`src/rtl/fix_div.sv`:
```
// Sequential unsigned fixed-point divider: quotient = floor((dividend << Bf) / divisor),
// one restoring-division quotient bit per cycle, valid/ready handshakes on both sides.
module fix_div #(
  parameter int Bf              = 8,
  parameter int FIX_POINT_WIDTH = 16
) (
  input  logic                       clk,
  input  logic                       rst_n,
  input  logic                       in_valid,
  output logic                       in_ready,
  input  logic [FIX_POINT_WIDTH-1:0] dividend,
  input  logic [FIX_POINT_WIDTH-1:0] divisor,
  output logic                       out_valid,
  input  logic                       out_ready,
  output logic [FIX_POINT_WIDTH-1:0] quotient,
  output logic                       sat,
  output logic                       dz
);

  localparam int W  = FIX_POINT_WIDTH;
  localparam int QW = FIX_POINT_WIDTH + Bf;
  localparam int CW = $clog2(QW);

  typedef enum logic [1:0] {
    IDLE,
    CALC,
    DONE
  } state_t;

  state_t          state;
  state_t          state_next;
  logic [QW-1:0]   num;
  logic [W-1:0]    den;
  logic [W:0]      rem;
  logic [QW-1:0]   qreg;
  logic [CW-1:0]   cnt;

  logic [W:0]      trial;
  logic            trial_ge;
  logic [W:0]      rem_next;
  logic [QW-1:0]   qreg_next;
  logic            last_bit;
  logic            overflow;

  // One restoring step: shift the next numerator bit into the remainder and
  // subtract the divisor if it fits. R < D keeps the trial inside W+1 bits.
  always_comb begin
    trial     = {rem[W-1:0], num[cnt]};
    trial_ge  = (trial >= {1'b0, den});
    rem_next  = trial_ge ? (trial - {1'b0, den}) : trial;
    qreg_next = {qreg[QW-2:0], trial_ge};
    last_bit  = (cnt == '0);
    overflow  = |qreg_next[QW-1:W];
  end

  always_ff @(posedge clk or negedge rst_n) begin
    if (!rst_n) begin
      state <= IDLE;
    end else begin
      state <= state_next;
    end
  end

  always_comb begin
    state_next = state;
    in_ready   = 1'b0;
    out_valid  = 1'b0;
    case (state)
      IDLE: begin
        in_ready = 1'b1;
        if (in_valid) begin
          state_next = (divisor == '0) ? DONE : CALC;
        end
      end
      CALC: begin
        if (last_bit) begin
          state_next = DONE;
        end
      end
      DONE: begin
        out_valid = 1'b1;
        if (out_ready) begin
          state_next = IDLE;
        end
      end
      default: begin
        state_next = IDLE;
      end
    endcase
  end

  // Result registers only change on entry to DONE, so they hold through
  // backpressure and keep their value after the result is consumed.
  always_ff @(posedge clk or negedge rst_n) begin
    if (!rst_n) begin
      num      <= '0;
      den      <= '0;
      rem      <= '0;
      qreg     <= '0;
      cnt      <= '0;
      quotient <= '0;
      sat      <= 1'b0;
      dz       <= 1'b0;
    end else begin
      case (state)
        IDLE: begin
          if (in_valid) begin
            num  <= {dividend, {Bf{1'b0}}};
            den  <= divisor;
            rem  <= '0;
            qreg <= '0;
            cnt  <= CW'(QW - 1);
            if (divisor == '0) begin
              quotient <= '1;
              sat      <= 1'b1;
              dz       <= 1'b1;
            end
          end
        end
        CALC: begin
          rem  <= rem_next;
          qreg <= qreg_next;
          if (last_bit) begin
            quotient <= overflow ? '1 : qreg_next[W-1:0];
            sat      <= overflow;
            dz       <= 1'b0;
          end else begin
            cnt <= cnt - CW'(1);
          end
        end
        default: begin
        end
      endcase
    end
  end

endmodule

```
`config.mk`:
```
export PLATFORM = ihp-sg13g2
export DESIGN_NAME = fix_div
export DESIGN_NICKNAME = d
export VERILOG_FILES = /design/src/rtl/fix_div.sv
export SDC_FILE = /design/constraint.sdc
export NUM_CORES = 1
export LEC_CHECK = 0
export ABC_AREA = 1
export BUFFER_PORTS_ARGS = -buffer_cell sg13g2_buf_2
export CORE_ASPECT_RATIO = 0.5
export CORE_MARGIN = 24
export CORE_UTILIZATION = 50
export CTS_BUF_LIST = sg13g2_buf_16
export DETAILED_ROUTE_END_ITERATION = 8
export PLACE_DENSITY = 0.74
export RECOVER_POWER = 50
export SYNTH_ARGS = -nofsm -noshare
export SYNTH_HDL_FRONTEND = slang
export SYNTH_SLANG_ARGS = --single-unit
```
`constraint.sdc`:
```
create_clock -name clk -period 3.24 [get_ports clk]
set_input_delay 0.81 -clock clk [delete_from_list [all_inputs] [get_ports clk]]
set_output_delay 0.81 -clock clk [all_outputs]
set_load 0.03 [all_outputs]
```
==> flow_summary.json <==
{
  "status": "finished with violations",
  "violations": "max-fanout violations",
  "period_needed_ns": 2.44,
  "cts_setup_buffers": 0,
  "grt_pass1_vias": 4067,
  "nNetsFinal": 704,
  "syn-mean-instance-area_sq_um": 15.4,
  "cp_top_family": "simple AND/OR/NAND/NOR gates",
  "slowest_delay_ns": 0.25,
  "taps": 0,
  "path_class": "register to register",
  "design.core.area_sq_mm": 0.0171,
  "clockPowerShare": 0.229,
  "root_buffer": "buf_16",
  "synth_fp_nets": 612,
  "tritoncts": "built",
  "min_path_type": "register to register",
  "grt_start_max_net_pins": 17,
  "cts_htree_levels": 4,
  "critical_path.max_fanout": 8,
  "track_usage": 0.0633,
  "numCtsBuffers": 17,
  "slew_headroom": 0.827,
  "internal-power_mw": 3.42,
  "ios": 56,
  "synth_cell_types": 27,
  "reg2reg_setup_slack_ns": 0.80,
  "rsz0062_at_grt": "no",
  "wl_metal3_mm": 7.12,
  "postRouteAntennaNets": 0,
  "nFillCells": 905,
  "routed-via-count": 3855,
  "min_period_over_period": 0.754,
  "synth-seq-cells": 96,
  "routed_via_density": 5.79,
  "die-area_sq_mm": 0.0336,
  "fanout_violations": 1,
  "path_common_cell": "nand2_2",
  "ys_seq_area_frac": 0.531,
  "die_x_microns": 236,
  "grt_pass1_wl_mm": 24.7,
  "clockBufferDepth": 2,
  "numPortBuffers": 55,
  "yosysWarnings": 1,
  "tns_ns": 0,
  "syn_inst": 576,
  "drt-metal2-wl_mm": 7.60,
  "pwr-share-seq": 0.476,
  "drv_slew": 0,
  "setup_violations": 0,
  "start_util": 0.519,
  "drt_first_pass_iters": 4,
  "vdd_drop_max_mv": 15.1,
  "final_core_util": 0.594,
  "synth_area_sq_mm": 0.00885,
  "tightest_slew_ns": 0.434,
  "drt_wl_total_mm": 15.1,
  "wl_per_cell_microns": 22.7,
  "grt.overflow.total": 0,
  "hold_viol": 0,
  "worstPathArrival_ns": 2.54,
  "dr.first_iter.drc_count": 234,
  "critPathBufInv": 3,
  "fin_worst_skew_ns": 0.00708,
  "antenna_found_initial": 0,
  "drive_above_1_share": 0.107,
  "startpoint_type": "register",
  "num_rows": 24,
  "wl_metal4_microns": 368,
  "drc": 0,
  "clkLatencyLatePin_ns": 0.22,
  "fmax_mhz": 409,
  "syn2layout_area_growth_pct": 14.5,
  "cts-resized-gates": 0,
  "clock-sinks": 96,
  "cellPowerDensity_mw_per_mm2": 474,
  "die_y_microns": 142,
  "dp_hpwl_mm": 11.6,
  "power_leakage_nw": 496,
  "clkSlewWorstSetupHoldPaths_ns": 0.02,
  "antenna_cells": 0,
  "cp.required_ns": 3.34,
  "p_comb_frac": 0.296,
  "critPathCaptureType": "register",
  "switching_share": 0.288,
  "p_switching_mw": 1.38,
  "routabilityCongestion": 0.499,
  "maxCapViolCount": 0,
  "ctsHoldBuffers": 0,
  "critical_path.slowest_cell": "dfrbpq_1"
}
==> metal layers <==
layer / GRT usage / share of wire / vias to the layer above
Metal4: 0 / 0.024 / 0
Metal3: 0.107 / 0.47 / 61
Metal5: 0 / 0 / -
Metal2: 0.151 / 0.50 / 1708
Metal1: - / - / 2086
==> logic make-up (layout without fill, tap and decap cells) <==
| family | after synthesis | after routing | share of synthesized area |
|---|---|---|---|
| DFF | 96 | 96 | 0.531 |
| xor gates and xnor gates | 16 | 16 | 0.0262 |
| and+or+nand+nor | 222 | 222 | 0.202 |
| muxes | 21 | 21 | 0.0430 |
| AOI/OAI and AO/OA | 101 | 101 | 0.108 |
| buffers and inverters | 120 | 210 | 0.0894 |
==> per-stage QoR <==
| step | hold WS, ns | worst slack [ns] | power [mW] | std cells | area (sq um) |
|---|---|---|---|---|---|
| 3_3_place_gp | 0.271 | 0.713 | 3.70 | 649 | 9400 |
| 4_1_cts | 0.291 | 0.825 | 4.84 | 666 | 10200 |
| 6_report | 0.284 | 0.796 | 4.80 | 666 | 10100 |
| 2_1_floorplan | 0.268 | 1.27 | 3.39 | 576 | 8850 |
| 3_5_place_dp | 0.282 | 0.738 | 3.72 | 649 | 9400 |
| 5_1_grt | 0.301 | 0.483 | 5.09 | 666 | 10100 |
==> area by class of cell <==
type / count / area, sq um / share of cell area
sequential: 96 / 4700 / 0.464
clock buffer: 17 / 771 / 0.0761
timing repair buffer: 96 / 760 / 0.0750
multi-input combinational: 360 / 3360 / 0.332
inverter: 97 / 541 / 0.0533
==> final timing paths <==
path,start,to,cells after the start
min,qreg[7],qreg[8],2
max,cnt[1],rem[0],28
max in group asynchronous,rst_n,rem[4],4
min reg2reg,qreg[7],qreg[8],2
max reg2reg,cnt[1],rem[0],28
min in group asynchronous,rst_n,qreg[21],2
==> sequential cells by signal, summed over array words and instances (netlist names) <==
signal    cells
cnt           5
dz            1
state         2
sat           1
den          16
quotient     16
rem          16
num          16
qreg         23
==> cell usage in the layout, fill, tap and decap left out, types with 2 or more instances in the layout <==
master	instances
nand2_1	101
dfrbpq_1	96
inv_1	94
buf_1	61
nor2_1	52
o21ai_1	41
a21oi_1	39
buf_2	35
nand3_1	24
mux2_1	21
a22oi_1	19
buf_16	17
xnor2_1	14
nand2b_1	12
nand2_2	11
nor2b_1	6
nor4_1	4
nor2_2	4
nor3_1	4
nand4_1	2
inv_4	2
xor2_1	2
==> synth_stat cells (all sizes together) <==
cell,instances,share of area
nand3,24,0.025
and2,1,0.0010
nand2,112,0.096
a21o,1,0.0014
dfrbpq,96,0.53
nor2b,6,0.0061
nand2b,12,0.012
inv,97,0.061
a221oi,1,0.0016
o21ai,41,0.042
nand4,2,0.0025
buf,23,0.028
mux2,21,0.043
nor2,56,0.048
xor2,2,0.0033
a21oi,39,0.040
nor3,4,0.0041
a22oi,19,0.023
nor4,5,0.0074
xnor2,14,0.023
==> power by group through the flow <==
stage | registers [mW] | logic [mW] | clock network [mW]
floorplan | 2.31 | 1.09 | 0
detailed placement | 2.30 | 1.43 | 0
CTS | 2.29 | 1.44 | 1.11
finish | 2.28 | 1.42 | 1.10
global placement | 2.29 | 1.40 | 0
global route | 2.32 | 1.61 | 1.16
==> worst reg2reg max path, delay by kind of cell, from the launching register on <==
kind	cells	stage delay (ns)
AOI/OAI and AO/OA	1	0.11
buffers and inverters	3	0.40
DFF	1	0.25
and+or+nand+nor	24	1.58
No activity file was read; power rests on OpenSTA's default activity.
